`src/rtl/regfile_sched_pkg.sv`:
```
// Shared types and constants for the register-file writeback scheduler.
//   reg_addr_t : 5-bit register index (x0..x31)
//   req_id_t   : identifies a writeback requester (ALU or load)
//   NUM_REGS   : number of architectural registers tracked by the scoreboard
package regfile_sched_pkg;

    localparam int NUM_REGS = 32;

    typedef logic [4:0] reg_addr_t;

    typedef enum logic {
        REQ_ALU = 1'b0,
        REQ_LD  = 1'b1
    } req_id_t;

endpackage

```
`src/rtl/regfile_scoreboard.sv`:
```
// Busy-register scoreboard feeding the decode stall.
// Ports:
//   clk, reset          : clock, synchronous active-high reset
//   issue_valid/rd      : decode issuing an instruction that writes issue_rd
//   chk_a / chk_b       : source registers of the instruction in decode
//   clr_en / clr_addr   : register-file write happening this cycle (clears busy)
//   stall               : decode must hold (RAW on a source, WAW on the dest)
//   busy_vec            : registered busy bits, bit 0 always 0
module regfile_scoreboard
    import regfile_sched_pkg::*;
(
    input  logic                clk,
    input  logic                reset,
    input  logic                issue_valid,
    input  reg_addr_t           issue_rd,
    input  reg_addr_t           chk_a,
    input  reg_addr_t           chk_b,
    input  logic                clr_en,
    input  reg_addr_t           clr_addr,
    output logic                stall,
    output logic [NUM_REGS-1:0] busy_vec
);

    logic [NUM_REGS-1:0] busy_q;
    logic [NUM_REGS-1:0] busy_d;
    logic [NUM_REGS-1:0] set_mask;
    logic [NUM_REGS-1:0] clr_mask;
    logic                stall_c;

    // Hazard detection from registered busy state; forced low while in reset.
    always_comb begin
        stall_c = 1'b0;
        if (reset) begin
            stall_c = 1'b0;
        end else begin
            stall_c = busy_q[chk_a] | busy_q[chk_b] | (issue_valid & busy_q[issue_rd]);
        end
    end

    // Next busy state: clear first, then set, so a same-edge set wins.
    always_comb begin
        set_mask = '0;
        clr_mask = '0;
        if (clr_en) begin
            clr_mask[clr_addr] = 1'b1;
        end else begin
            clr_mask = '0;
        end
        if (issue_valid && !stall_c && (issue_rd != 5'd0)) begin
            set_mask[issue_rd] = 1'b1;
        end else begin
            set_mask = '0;
        end
        busy_d    = (busy_q & ~clr_mask) | set_mask;
        busy_d[0] = 1'b0;
    end

    // Busy-vector register.
    always_ff @(posedge clk) begin
        if (reset) begin
            busy_q <= '0;
        end else begin
            busy_q <= busy_d;
        end
    end

    assign stall    = stall_c;
    assign busy_vec = busy_q;

endmodule

```
`src/rtl/regfile_wb_scheduler.sv`:
```
// Arbitrates the single register-file write port between ALU and load
// writeback, enforces a read slot after at most MAX_WR_BURST consecutive
// writes, and tracks outstanding destinations for the decode stall.
// Ports:
//   clk, reset                         : clock, synchronous active-high reset
//   alu_valid/ready/addr/data          : ALU writeback handshake
//   ld_valid/ready/addr/data           : load writeback handshake
//   issue_valid, issue_rd              : decode issue of a register writer
//   chk_addrA, chk_addrB               : decode source registers
//   stall                              : decode hold
//   rf_write_en/addressC/writeBack     : registered register-file write port
//   rf_read_slot                       : register file reads this cycle
//   busy_vec                           : scoreboard state
module regfile_wb_scheduler
    import regfile_sched_pkg::*;
#(
    parameter int BUS_DATA_WIDTH = 64,
    parameter int MAX_WR_BURST   = 2
) (
    input  logic                      clk,
    input  logic                      reset,
    input  logic                      alu_valid,
    output logic                      alu_ready,
    input  logic [4:0]                alu_addr,
    input  logic [BUS_DATA_WIDTH-1:0] alu_data,
    input  logic                      ld_valid,
    output logic                      ld_ready,
    input  logic [4:0]                ld_addr,
    input  logic [BUS_DATA_WIDTH-1:0] ld_data,
    input  logic                      issue_valid,
    input  logic [4:0]                issue_rd,
    input  logic [4:0]                chk_addrA,
    input  logic [4:0]                chk_addrB,
    output logic                      stall,
    output logic                      rf_write_en,
    output logic [4:0]                rf_addressC,
    output logic [BUS_DATA_WIDTH-1:0] rf_writeBack,
    output logic                      rf_read_slot,
    output logic [31:0]               busy_vec
);

    localparam logic [2:0] MAX_RUN = 3'(MAX_WR_BURST);

    req_id_t                   last_grant_q, last_grant_d;
    logic [2:0]                wr_run_q, wr_run_d;
    logic                      we_q, we_d;
    reg_addr_t                 addr_q, addr_d;
    logic [BUS_DATA_WIDTH-1:0] data_q, data_d;

    logic                      alu_gnt;
    logic                      ld_gnt;
    logic                      xfer;
    reg_addr_t                 xfer_addr;
    logic [BUS_DATA_WIDTH-1:0] xfer_data;
    logic                      wr_go;

    // Round-robin grant; a full burst forces one idle cycle to give the RF a read slot.
    always_comb begin
        alu_gnt = 1'b0;
        ld_gnt  = 1'b0;
        if (reset || (wr_run_q == MAX_RUN)) begin
            alu_gnt = 1'b0;
            ld_gnt  = 1'b0;
        end else if (alu_valid && ld_valid) begin
            if (last_grant_q == REQ_LD) begin
                alu_gnt = 1'b1;
            end else begin
                ld_gnt = 1'b1;
            end
        end else if (alu_valid) begin
            alu_gnt = 1'b1;
        end else if (ld_valid) begin
            ld_gnt = 1'b1;
        end else begin
            alu_gnt = 1'b0;
            ld_gnt  = 1'b0;
        end
    end

    // Select the granted request and compute next-state for pointer, run counter and write port.
    always_comb begin
        xfer      = (alu_valid & alu_gnt) | (ld_valid & ld_gnt);
        xfer_addr = 5'd0;
        xfer_data = '0;
        if (alu_gnt) begin
            xfer_addr = alu_addr;
            xfer_data = alu_data;
        end else begin
            xfer_addr = ld_addr;
            xfer_data = ld_data;
        end
        // A write to x0 is accepted but never reaches the RF, so it does not count toward the burst.
        wr_go = xfer & (xfer_addr != 5'd0);

        last_grant_d = last_grant_q;
        if (alu_gnt) begin
            last_grant_d = REQ_ALU;
        end else if (ld_gnt) begin
            last_grant_d = REQ_LD;
        end else begin
            last_grant_d = last_grant_q;
        end

        wr_run_d = 3'd0;
        we_d     = wr_go;
        addr_d   = addr_q;
        data_d   = data_q;
        if (wr_go) begin
            wr_run_d = wr_run_q + 3'd1;
            addr_d   = xfer_addr;
            data_d   = xfer_data;
        end else begin
            wr_run_d = 3'd0;
        end
    end

    // Arbitration state and registered register-file write port.
    always_ff @(posedge clk) begin
        if (reset) begin
            last_grant_q <= REQ_LD;
            wr_run_q     <= 3'd0;
            we_q         <= 1'b0;
            addr_q       <= 5'd0;
            data_q       <= '0;
        end else begin
            last_grant_q <= last_grant_d;
            wr_run_q     <= wr_run_d;
            we_q         <= we_d;
            addr_q       <= addr_d;
            data_q       <= data_d;
        end
    end

    regfile_scoreboard u_scoreboard (
        .clk         (clk),
        .reset       (reset),
        .issue_valid (issue_valid),
        .issue_rd    (issue_rd),
        .chk_a       (chk_addrA),
        .chk_b       (chk_addrB),
        .clr_en      (we_q),
        .clr_addr    (addr_q),
        .stall       (stall),
        .busy_vec    (busy_vec)
    );

    assign alu_ready    = alu_gnt;
    assign ld_ready     = ld_gnt;
    assign rf_write_en  = we_q;
    assign rf_addressC  = addr_q;
    assign rf_writeBack = data_q;
    assign rf_read_slot = ~we_q;

endmodule

```
`config.mk`:
```
export PLATFORM = ihp-sg13g2
export DESIGN_NAME = regfile_wb_scheduler
export DESIGN_NICKNAME = d
export VERILOG_FILES = /design/src/rtl/regfile_sched_pkg.sv /design/src/rtl/regfile_scoreboard.sv /design/src/rtl/regfile_wb_scheduler.sv
export SDC_FILE = /design/constraint.sdc
export NUM_CORES = 1
export LEC_CHECK = 0
export BUFFER_PORTS_ARGS = -buffer_cell sg13g2_buf_2
export CAP_MARGIN = 20
export CORE_ASPECT_RATIO = 0.9
export CORE_MARGIN = 20
export CORE_UTILIZATION = 50
export CTS_BUF_LIST = sg13g2_buf_4
export DETAILED_ROUTE_END_ITERATION = 10
export PLACE_DENSITY = 0.89
export SYNTH_ARGS = -nofsm -noshare
export SYNTH_HDL_FRONTEND = slang
export SYNTH_SLANG_ARGS = --single-unit
```
`constraint.sdc`:
```
create_clock -name clk -period 1.55 [get_ports clk]
set_input_delay 0.2325 -clock clk [delete_from_list [all_inputs] [get_ports clk]]
set_output_delay 0.2325 -clock clk [all_outputs]
set_load 0.05 [all_outputs]
```
==> metrics.md, run 1 <==
| Metric | Value |
|---|---|
| H-tree depth | 4 |
| Die area | between 40000 and 50000 sq um |
| Hold_buf cts | 0 |
| Pleak | ~630 nW |
| Most numerous cell in the Yosys netlist | nor3_1 |
| Multi-input combinational cell area | 6600 sq um |
| Share of layout cells above drive strength 1 | between 20% and 30% |
| Worst vdd ir | between 0.007 and 0.008 V |
| Die Y | slightly below 200 um |
| Initial Util | a little over half |
| Synth top cells by count | nor3_1, dfrbpq_1, mux2_1, a21oi_1, o21ai_1 |
| Post-DP HPWL | 30800 um |
| #FFs+latches synth | between 100 and 150 |
| Tap Cells | 0 |
| Critical path arrival | approximately 1400 ps |
| Sinks on Clock Net | roughly 110 |
| PnR worst setup slack | -98.4 ps |
| Largest net degree at the start of global routing | 17 |
| Top-area cell type share of the netlist area | 39.5% |
| Data required time of the critical path | 1320 ps |
| Nature of the critical path endpoint | primary output |
| Max Fanout on Critical Path | 3 |
| Max-fanout violation count | 1 |
| Part of the power in the clock network | ~16% |
| Power Internal | approximately 4.9 mW |
| First-pass iteration count of the detailed router | 5 |
| Sequential-to-total area share from yosys stat | around two fifths |
| Main synth FF type | dfrbpq_1 |
| First-pass GRT wire length | approximately 56000 um |
| Power per standard cell area | approximately 380 nW/um^2 |
| IO buf count | ~260 |
| Fill cells | 1215 |
| Switching power | ~1.5 mW |
| Routed WL | 37200 um |
| Failing checks | fanout limit, setup timing |
| Mean Syn Cell Area | 16.6 sq um |
| Rel. slew slack | a little under 90% |
| Remaining global-route overflow | 0 |
| Fmax | just over 600 MHz |
| IO Pins | 264 |
| Slew @ Worst Pin | 312 ps |
| Post-DRT Antenna Nets | 0 |
| RSZ-0062 raised after global routing | true |
| Setup CP Type | flip-flop to primary output |
| Sequential power share | roughly three fifths |
| Combinational power share | 22.2% |
| Average wire per standard cell | around 30 um |
| Register area | slightly above 5000 sq um |
| Initial antenna violation count | 0 |
| Final Hold Viols | 0 |
| Status | complete, but fails checks |
| Drt first-iter violations | roughly 570 |
| Clock Skews | 6.90 ps |
| Clock tree buffer depth | 2 |
| Final GP Congestion | between 0.6 and 0.7 |
| HP Class | input pin to flip-flop |
| CTS tree | done |
| Worst slack, placed | -116 ps |
| Clock Tree Root | buf_4 |
| Max_cap viols | 0 |
| Final hold slack | between 200 and 250 ps |
| Tmin final | about 1600 ps |
| Cell accounting for the most synthesized area | dfrbpq_1 |
| Period utilisation layout | 106% |
| Final Power | around 6.4 mW |
| Via count | between 7000 and 8000 |
| Setup violators final | 1 |
| Die width | between 200 and 250 um |
| Detailed-route DRC error count | 0 |
| Fin util | between 60 and 70% |
| DR vias/cell | approximately 6.1 |
| Nets | 1402 |
| CTS buffer count | 17 |
| Cells after Synth | between 700 and 800 |
| Distinct cells, synth | 35 |
| Core Rows | 39 |
| Synth warn | 1 |
| Clock Latency Late Sink | ~300 ps |
| Vias in the first global route | between 7000 and 8000 |
| Largest cells by area after synthesis | dfrbpq_1, mux2_1, nor3_1 |
| Total global-route track usage | between 10% and 20% |
| Final Max Slew Viols | 0 |
| Worst setup SP type | flip-flop |
| Switch share | between 20% and 30% |
| N_diodes | 0 |
| P&R area growth vs syn | 28.4% |
| Clock transition at path regs | approximately 50 ps |
| Mapped cell area | 13000 sq um |
| Core area | roughly 25000 sq um |
[logic make-up after synthesis]
group / count (synthesis) / share of synthesized area [%]
xor gates and xnor gates: 2 / 0.223
muxes: 101 / 16.4
buffers and inverters: 99 / 10.0
DFF: 105 / 39.5
AOI/OAI and AO/OA: 152 / 10.9
and+or+nand+nor: 323 / 22.8
other: 2 / 0.112
[per-layer routing]
| layer | track usage (%) | wire (um) |
|---|---|---|
| Metal5 | 0 | 43 |
| Metal4 | 1.40 | 2950 |
| Metal3 | 18.0 | 15500 |
| Metal2 | 31.5 | 18700 |
[through the flow]
stage	instance area [sq um]	std cells	setup TNS, ps
floorplan	13800	888	0
CTS	16700	1249	-97.1
detailed placement	16100	1210	-1890
global route	16700	1249	-402
global placement	16100	1210	-752
finish	16700	1249	-98.4
[cell type report]
cell class              count  area share, %
multi-input cells         578           39.5
flip-flops and latches    105           31.0
repair buffers            425           22.8
tie cells                 106           4.60
clock buffers              17           1.48
inverters                  11          0.358
clock inverters             7          0.228
[layout by cell type (no fill, tap or decap), types with 4 or more instances in the layout]
cell	netlist	layout
mux2_1	84	83
buf_2	19	293
nor3_1	125	124
a21oi_1	75	72
buf_4	19	22
nand2b_1	10	10
tiehi	1	105
nand2_1	17	17
nor2_1	37	37
a21oi_2	1	4
inv_1	11	18
o21ai_1	68	68
nor4_1	7	5
dfrbpq_2	0	16
buf_1	30	117
mux4_1	15	15
buf_8	15	10
nand3b_1	6	6
nor2b_1	46	45
nor3_2	10	11
nand3_1	51	51
dfrbpq_1	105	89
[power by group through the flow]
| stage | logic (mW) | clock network (mW) | registers (mW) |
|---|---|---|---|
| finish | 1.42 | 1.02 | 3.94 |
| global route | 1.51 | 1.14 | 3.94 |
| CTS | 1.39 | 1.03 | 3.94 |
| detailed placement | 1.37 | 0 | 3.99 |
| global placement | 1.33 | 0 | 3.98 |
| floorplan | 0.688 | 0 | 4.25 |
[worst paths after layout]
| path | startpoint | to | slack, ps | cells after the start |
|---|---|---|---|---|
| min | alu_valid | last_grant_q | 210 | 3 |
| max | u_scoreboard.busy_vec[15] | stall | -100 | 8 |
| max reg2reg | u_scoreboard.busy_vec[6] | u_scoreboard.busy_vec[6] | 60 | 8 |
| min reg2reg | wr_run_q[0] | wr_run_q[0] | 290 | 1 |
[timing repair]
action                                  4_1_cts  5_1_grt
cloned                                        0        0
endpoints found under the setup margin        2       55
gates resized for setup                      28       14
setup buffers                                15        4
pin swaps                                    14       21
[state kept, by name, indices dropped and copies added (netlist names)]
| name | count |
|---|---|
| wr_run_q | 3 |
| last_grant_q | 1 |
| rf_writeBack | 64 |
| u_scoreboard.busy_vec | 31 |
| rf_addressC | 5 |
| rf_write_en | 1 |
[critical path, cell delays in order, from the launching register on]
cell	delay (ps)
dfrbpq_2	210
buf_8	80
mux4_1	190
mux2_1	120
nand3_1	40
o21ai_1	90
nor3_2	160
a21oi_2	110
buf_8	110
(Power assumes the default switching activity.)
==> run 2: changes to the inputs <==
--- a/config.mk
+++ b/config.mk
@@ -7,7 +7,6 @@
 export LEC_CHECK = 0
 export BUFFER_PORTS_ARGS = -buffer_cell sg13g2_buf_2
 export CAP_MARGIN = 20
-export CORE_ASPECT_RATIO = 0.9
 export CORE_MARGIN = 20
 export CORE_UTILIZATION = 50
 export CTS_BUF_LIST = sg13g2_buf_4
==> run 2 against run 1 <==
The run still ends with fanout limit, setup timing unresolved. First-iteration DRC count rose by 0.35%. Cell count down 1.6%. Non-clock buffer count shrank 20. Flip-flop and latch count unchanged. Critical path type unchanged. Largest cell class unchanged. Largest power group unchanged. Highest routed layer unchanged.
==> metrics.md, run 2 (synthesis results as in run 1) <==
| Metric | Value |
|---|---|
| Max-fanout violation count | 1 (unchanged) |
| Switching power | 1.49 mW (was 1.53 mW) |
| Worst setup SP type | flip-flop (unchanged) |
| Data required time of the critical path | 1320 ps (about the same) |
| Max FFs per register | 64 (unchanged) |
| Fmax | 588 MHz (was 607 MHz) |
| Die width | 201 um (was 210 um) |
| Critical-path top delay cell | dfrbpq_1 (was dfrbpq_2) |
| Part of the power in the clock network | 15.6% (was 16.0%) |
| Clock Skews | 9.26 ps (was 6.90 ps) |
| Hold_buf cts | 0 (unchanged) |
| Largest net degree at the start of global routing | 17 (unchanged) |
| Nature of the critical path endpoint | primary output (unchanged) |
| Average wire per standard cell | 29.8 um (about the same) |
| Slew @ Worst Pin | 283 ps (was 312 ps) |
| Total global-route track usage | 11.9% (was 12.2%) |
| HP Class | input pin to flip-flop (unchanged) |
| Fill cells | 1204 (was 1215) |
| Sinks on Clock Net | 105 (unchanged) |
| First-pass iteration count of the detailed router | 5 (unchanged) |
| Tap Cells | 0 (unchanged) |
| Period utilisation layout | 110% (was 106%) |
| Post-DP HPWL | 30400 um (was 30800 um) |
| Initial Util | 52.2% (was 52.1%) |
| Tmin final | 1700 ps (was 1650 ps) |
| Nets | 1382 (was 1402) |
| Worst vdd ir | 0.00448 V (was 0.00797 V) |
| CTS tree | done (unchanged) |
| Routed WL | 36600 um (was 37200 um) |
| Remaining global-route overflow | 0 (unchanged) |
| Share of layout cells above drive strength 1 | 28.6% (was 29.1%) |
| Most used cell, CP | nand4_1 (was buf_8) |
| IO buf count | 262 (unchanged) |
| Final Max Slew Viols | 0 (unchanged) |
| Top delay family on crit path | simple AND/OR/NAND/NOR gates (was multiplexers) |
| Vias in the first global route | 7459 (was 7560) |
| Rel. slew slack | 88.7% (was 87.6%) |
| Clock transition at path regs | 50 ps (about the same) |
| CP peak stage delay | 250 ps (was 210 ps) |
| Drt first-iter violations | 569 (was 567) |
| Clock Tree Root | buf_4 (unchanged) |
| PnR worst setup slack | -150 ps (was -98.4 ps) |
| Pleak | 632 nW (was 627 nW) |
| Fin util | 66.5% (was 66.9%) |
| First-pass GRT wire length | 54100 um (was 55800 um) |
| Critical path, cell by cell | mux4_1 -> nand4_1 -> nand4_1 -> or3_1 -> nor3_2 -> a21oi_2 -> buf_8 (was buf_8 -> mux4_1 -> mux2_1 -> nand3_1 -> o21ai_1 -> nor3_2 -> a21oi_2 -> buf_8) |
| Core Rows | 41 (was 39) |
| Placement Cell Area | 16100 sq um (about the same) |
| Initial antenna violation count | 0 (unchanged) |
| N_diodes | 0 (unchanged) |
| Commonest non-fill, non-tap cell in the layout | buf_2 (unchanged) |
| RSZ-0062 raised after global routing | true (unchanged) |
| Core area | 24900 sq um (was 25000 sq um) |
| Detailed-route DRC error count | 0 (unchanged) |
| Sequential power share | 62.2% (was 61.7%) |
| H-tree depth | 4 (unchanged) |
| Combinational power share | 22.3% (was 22.2%) |
| Max Fanout on Critical Path | 5 (was 3) |
| Critical path arrival | 1470 ps (was 1420 ps) |
| Post-DRT Antenna Nets | 0 (unchanged) |
| P&R area growth vs syn | 27.3% (was 28.4%) |
| Die area | 40500 sq um (was 40600 sq um) |
| Final hold slack | 209 ps (was 208 ps) |
| Power per standard cell area | 383 nW/um^2 (was 382 nW/um^2) |
| Final Power | 6.34 mW (was 6.38 mW) |
| Die Y | 201 um (was 193 um) |
| Clock tree buffer depth | 2 (unchanged) |
| Setup CP Type | flip-flop to primary output (unchanged) |
| DR vias/cell | 6.15 (was 6.14) |
| Failing checks | fanout limit, setup timing (unchanged) |
| Switch share | 23.5% (was 23.9%) |
| Power Internal | 4.85 mW (about the same) |
| CTS buffer count | 17 (unchanged) |
| Via count | 7561 (was 7663) |
| Final GP Congestion | 0.672 (was 0.650) |
| Max_cap viols | 0 (unchanged) |
| Commonest cells after routing, fill and taps aside | buf_2, nor3_1, tiehi, buf_1, dfrbpq_1 (was buf_2, nor3_1, buf_1, tiehi, dfrbpq_1) |
| Clock Latency Late Sink | 300 ps (about the same) |
| Worst path bufs/invs | 1 (was 2) |
| IO Pins | 264 (unchanged) |
| Final Hold Viols | 0 (unchanged) |
| Status | complete, but fails checks (unchanged) |
| Setup violators final | 1 (unchanged) |
| Finished Cell Area | 16600 sq um (was 16700 sq um) |
==> run 2: cell types whose count changed in the layout (fill, tap and decap cells not counted), sizes merged <==
cell	delta
buf	-20
==> run 2: worst min-delay path, delay by kind of cell <==
| family | cells | cell delay [ps] |
|---|---|---|
| AOI/OAI and AO/OA | 1 | 100 |
| and+or+nand+nor | 1 | 50 |
| buffers and inverters | 1 | 80 |
==> run 2: path summary, 6_finish.rpt <==
| path | startpoint | slack, ps | cells past startpoint | end |
|---|---|---|---|---|
| min reg2reg | rf_writeBack[22] | 290 | 2 | rf_writeBack[22] |
| min | alu_valid | 210 | 3 | last_grant_q |
| max reg2reg | u_scoreboard.busy_vec[15] | 30 | 9 | u_scoreboard.busy_vec[6] |
| max | u_scoreboard.busy_vec[20] | -150 | 7 | stall |
==> run 2: metal layers <==
layer	global-route usage, %	wire length [um]	vias up
Metal1	-	-	3689
Metal4	0.805	3030	11
Metal3	17.9	15300	437
Metal2	30.6	18200	3424
Metal5	0	48	-
==> run 2: cell type report <==
| cell class | instances | area, sq um | area share [%] |
|---|---|---|---|
| sequential | 105 | 5170 | 31.2 |
| tie | 106 | 769 | 4.64 |
| multi-input combinational | 578 | 6570 | 39.6 |
| clock inverter | 7 | 38.1 | 0.230 |
| timing repair buffer | 405 | 3720 | 22.4 |
| inverter | 11 | 59.9 | 0.361 |
| clock buffer | 17 | 247 | 1.49 |
==> run 2: repair_timing <==
item / CTS / global route
setup buffers: 7 / 2
pin swaps: 8 / 3
resized for setup: 19 / 11
setup endpoints to repair: 2 / 49
==> run 2: per-stage QoR <==
step	setup slack (ps)	setup TNS, ps	instances
final	-150	-150	1229
after global routing	-257	-556	1229
after CTS	-115	-115	1228
after detailed placement	-110	-2420	1197
after global placement	-61.8	-552	1196
after floorplan	3.70	0	888
==> run 2: power by group through the flow <==
| stage | clock, mW | sequential (mW) | combinational (mW) |
|---|---|---|---|
| finish | 0.986 | 3.94 | 1.41 |
| global route | 1.10 | 3.95 | 1.51 |
| CTS | 1.00 | 3.94 | 1.39 |
| detailed placement | 0 | 3.99 | 1.38 |
| global placement | 0 | 3.99 | 1.34 |
| floorplan | 0 | 4.25 | 0.688 |
==> run 3: changes to the inputs <==
--- a/config.mk
+++ b/config.mk
@@ -11,6 +11,7 @@
 export CORE_UTILIZATION = 50
 export CTS_BUF_LIST = sg13g2_buf_4
 export DETAILED_ROUTE_END_ITERATION = 10
+export MAX_ROUTING_LAYER = Metal4
 export PLACE_DENSITY = 0.89
 export SYNTH_ARGS = -nofsm -noshare
 export SYNTH_HDL_FRONTEND = slang
==> run 3 against run 2 <==
The run still ends with fanout limit, setup timing unresolved. Register-to-register slack about the same. Combinational power about the same. Flip-flop and latch count stayed put. Cell area up 0.57%. Power grew 0.32%. Critical path depth did not move. Sequential share of layout area down 0.18 points. Worst hold slack improved by 0.70 ps. Global-route usage increased by 4.6 points. Critical path type unchanged. Largest cell class unchanged. Highest routed layer is now Metal4.
==> metrics.md, run 3 (synthesis results as in run 1) <==
| Metric | Value |
|---|---|
| Max_cap viols | 0 (unchanged) |
| Core Rows | 41 (unchanged) |
| PnR worst setup slack | -143 ps (was -150 ps) |
| RSZ-0062 raised after global routing | true (unchanged) |
| Core area | 24900 sq um (unchanged) |
| First-pass iteration count of the detailed router | 5 (unchanged) |
| Initial Util | 52.2% (unchanged) |
| Drt first-iter violations | 548 (was 569) |
| Initial antenna violation count | 0 (unchanged) |
| IO buf count | 262 (unchanged) |
| Largest net degree at the start of global routing | 17 (unchanged) |
| Commonest non-fill, non-tap cell in the layout | buf_2 (unchanged) |
| P&R area growth vs syn | 28.0% (was 27.3%) |
| N_diodes | 0 (unchanged) |
| Clock transition at path regs | 50 ps (about the same) |
| Max FFs per register | 64 (unchanged) |
| CTS buffer count | 17 (unchanged) |
| Slew @ Worst Pin | 291 ps (was 283 ps) |
| Top delay family on crit path | simple AND/OR/NAND/NOR gates (unchanged) |
| Period utilisation layout | 109% (was 110%) |
| Failing checks | fanout limit, setup timing (unchanged) |
| Average wire per standard cell | 29.8 um (about the same) |
| Post-DP HPWL | 30400 um (unchanged) |
| Clock Latency Late Sink | 300 ps (about the same) |
| Final Hold Viols | 0 (unchanged) |
| Nets | 1385 (was 1382) |
| Power per standard cell area | 382 nW/um^2 (was 383 nW/um^2) |
| Detailed-route DRC error count | 0 (unchanged) |
| Clock tree buffer depth | 2 (unchanged) |
| Final GP Congestion | 0.851 (was 0.672) |
| Setup TNS | -143 ps (was -150 ps) |
| Status | complete, but fails checks (unchanged) |
| Setup violators final | 1 (unchanged) |
| First-pass GRT wire length | 54300 um (was 54100 um) |
| Total global-route track usage | 16.5% (was 11.9%) |
| Post-DRT Antenna Nets | 0 (unchanged) |
| CP peak stage delay | 250 ps (about the same) |
| Clock Skews | 9.49 ps (was 9.26 ps) |
| Pleak | 630 nW (was 632 nW) |
| Nature of the critical path endpoint | primary output (unchanged) |
| Fin util | 66.9% (was 66.5%) |
| Rel. slew slack | 88.4% (was 88.7%) |
| Worst setup SP type | flip-flop (unchanged) |
| Data required time of the critical path | 1320 ps (about the same) |
| Setup CP Type | flip-flop to primary output (unchanged) |
| Share of layout cells above drive strength 1 | 28.8% (was 28.6%) |
| Tap Cells | 0 (unchanged) |
| CTS tree | done (unchanged) |
| Routed WL | 36800 um (was 36600 um) |
| Fmax | 591 MHz (was 588 MHz) |
| Clock Tree Root | buf_4 (unchanged) |
| DR vias/cell | 6.06 (was 6.15) |
| Critical path, cell by cell | mux4_1 -> nand3b_1 -> nand4_1 -> or3_1 -> nor3_2 -> a21oi_2 -> buf_8 (was mux4_1 -> nand4_1 -> nand4_1 -> or3_1 -> nor3_2 -> a21oi_2 -> buf_8) |
| Die width | 201 um (unchanged) |
| Die Y | 201 um (unchanged) |
| Critical-path top delay cell | dfrbpq_1 (unchanged) |
| HP Class | input pin to flip-flop (unchanged) |
| Die area | 40500 sq um (unchanged) |
| Vias in the first global route | 7484 (was 7459) |
| Max-fanout violation count | 1 (unchanged) |
| Worst vdd ir | 0.00450 V (was 0.00448 V) |
| Commonest cells after routing, fill and taps aside | buf_2, nor3_1, tiehi, buf_1, dfrbpq_1 (unchanged) |
| Tmin final | 1690 ps (was 1700 ps) |
| Via count | 7466 (was 7561) |
| IO Pins | 264 (unchanged) |
| Worst path bufs/invs | 1 (unchanged) |
| Worst slack, placed | -110 ps (unchanged) |
| Max Fanout on Critical Path | 5 (unchanged) |
| Sinks on Clock Net | 105 (unchanged) |
| Remaining global-route overflow | 0 (unchanged) |
| Hold_buf cts | 0 (unchanged) |
| Final Max Slew Viols | 0 (unchanged) |
| H-tree depth | 4 (unchanged) |
| Critical path arrival | 1460 ps (was 1470 ps) |
[run 3: cell types whose count changed in the layout (fill, tap and decap cells not counted), sizes merged]
| cell | before | now |
|---|---|---|
| buf | 422 | 425 |
[run 3: worst reg2reg max path: stages (launching register included)]
cell      delay (ps)
dfrbpq_2         210
mux4_1           190
a22oi_1          100
nand2_1           70
a221oi_1         210
buf_1            120
buf_2            110
buf_8             90
buf_8             80
nand3_1           70
o21ai_1          120
[run 3: metal layers]
metal	wire, um	up-vias	GRT usage, %
Metal1	-	3694	-
Metal2	18600	3374	30.6
Metal3	15400	398	17.8
Metal4	2760	0	0.827
Metal5	0	-	-
[run 3: area by class of cell]
type | instances | area, sq um
multi-input cells | 578 | 6570
clock inverters | 7 | 38.1
flip-flops and latches | 105 | 5170
inverters | 11 | 59.9
clock buffers | 17 | 247
repair buffers | 408 | 3810
fillers | 1197 | 8260
tie cells | 106 | 769
[run 3: final timing paths]
| check | end | slack [ps] | from | cells after the start |
|---|---|---|---|---|
| setup / recovery | stall | -140 | u_scoreboard.busy_vec[21] | 7 |
| hold / removal | last_grant_q | 210 | alu_valid | 3 |
| setup reg to reg | u_scoreboard.busy_vec[16] | 40 | u_scoreboard.busy_vec[15] | 10 |
| hold reg to reg | rf_writeBack[22] | 300 | rf_writeBack[22] | 2 |
[run 3: what timing repair did]
action	in CTS	in global routing
pin swaps	8	5
resized for setup	19	18
setup buffers	7	5
cloned	0	0
hold endpoints to repair	0	0
setup endpoints to repair	2	51
[run 3: per-stage QoR]
step	cells	total power [mW]	cell area [sq um]	hold WS, ps
after floorplan	888	4.93	13800	269
after global placement	1196	5.33	16100	280
after detailed placement	1197	5.37	16100	284
after CTS	1228	6.33	16500	188
after global routing	1232	6.58	16700	176
final	1232	6.36	16700	210
[run 3: where the power goes]
group / switching (mW) / internal (mW)
sequential: 0.0740 / 3.87
clock: 0.567 / 0.415
combinational: 0.850 / 0.587
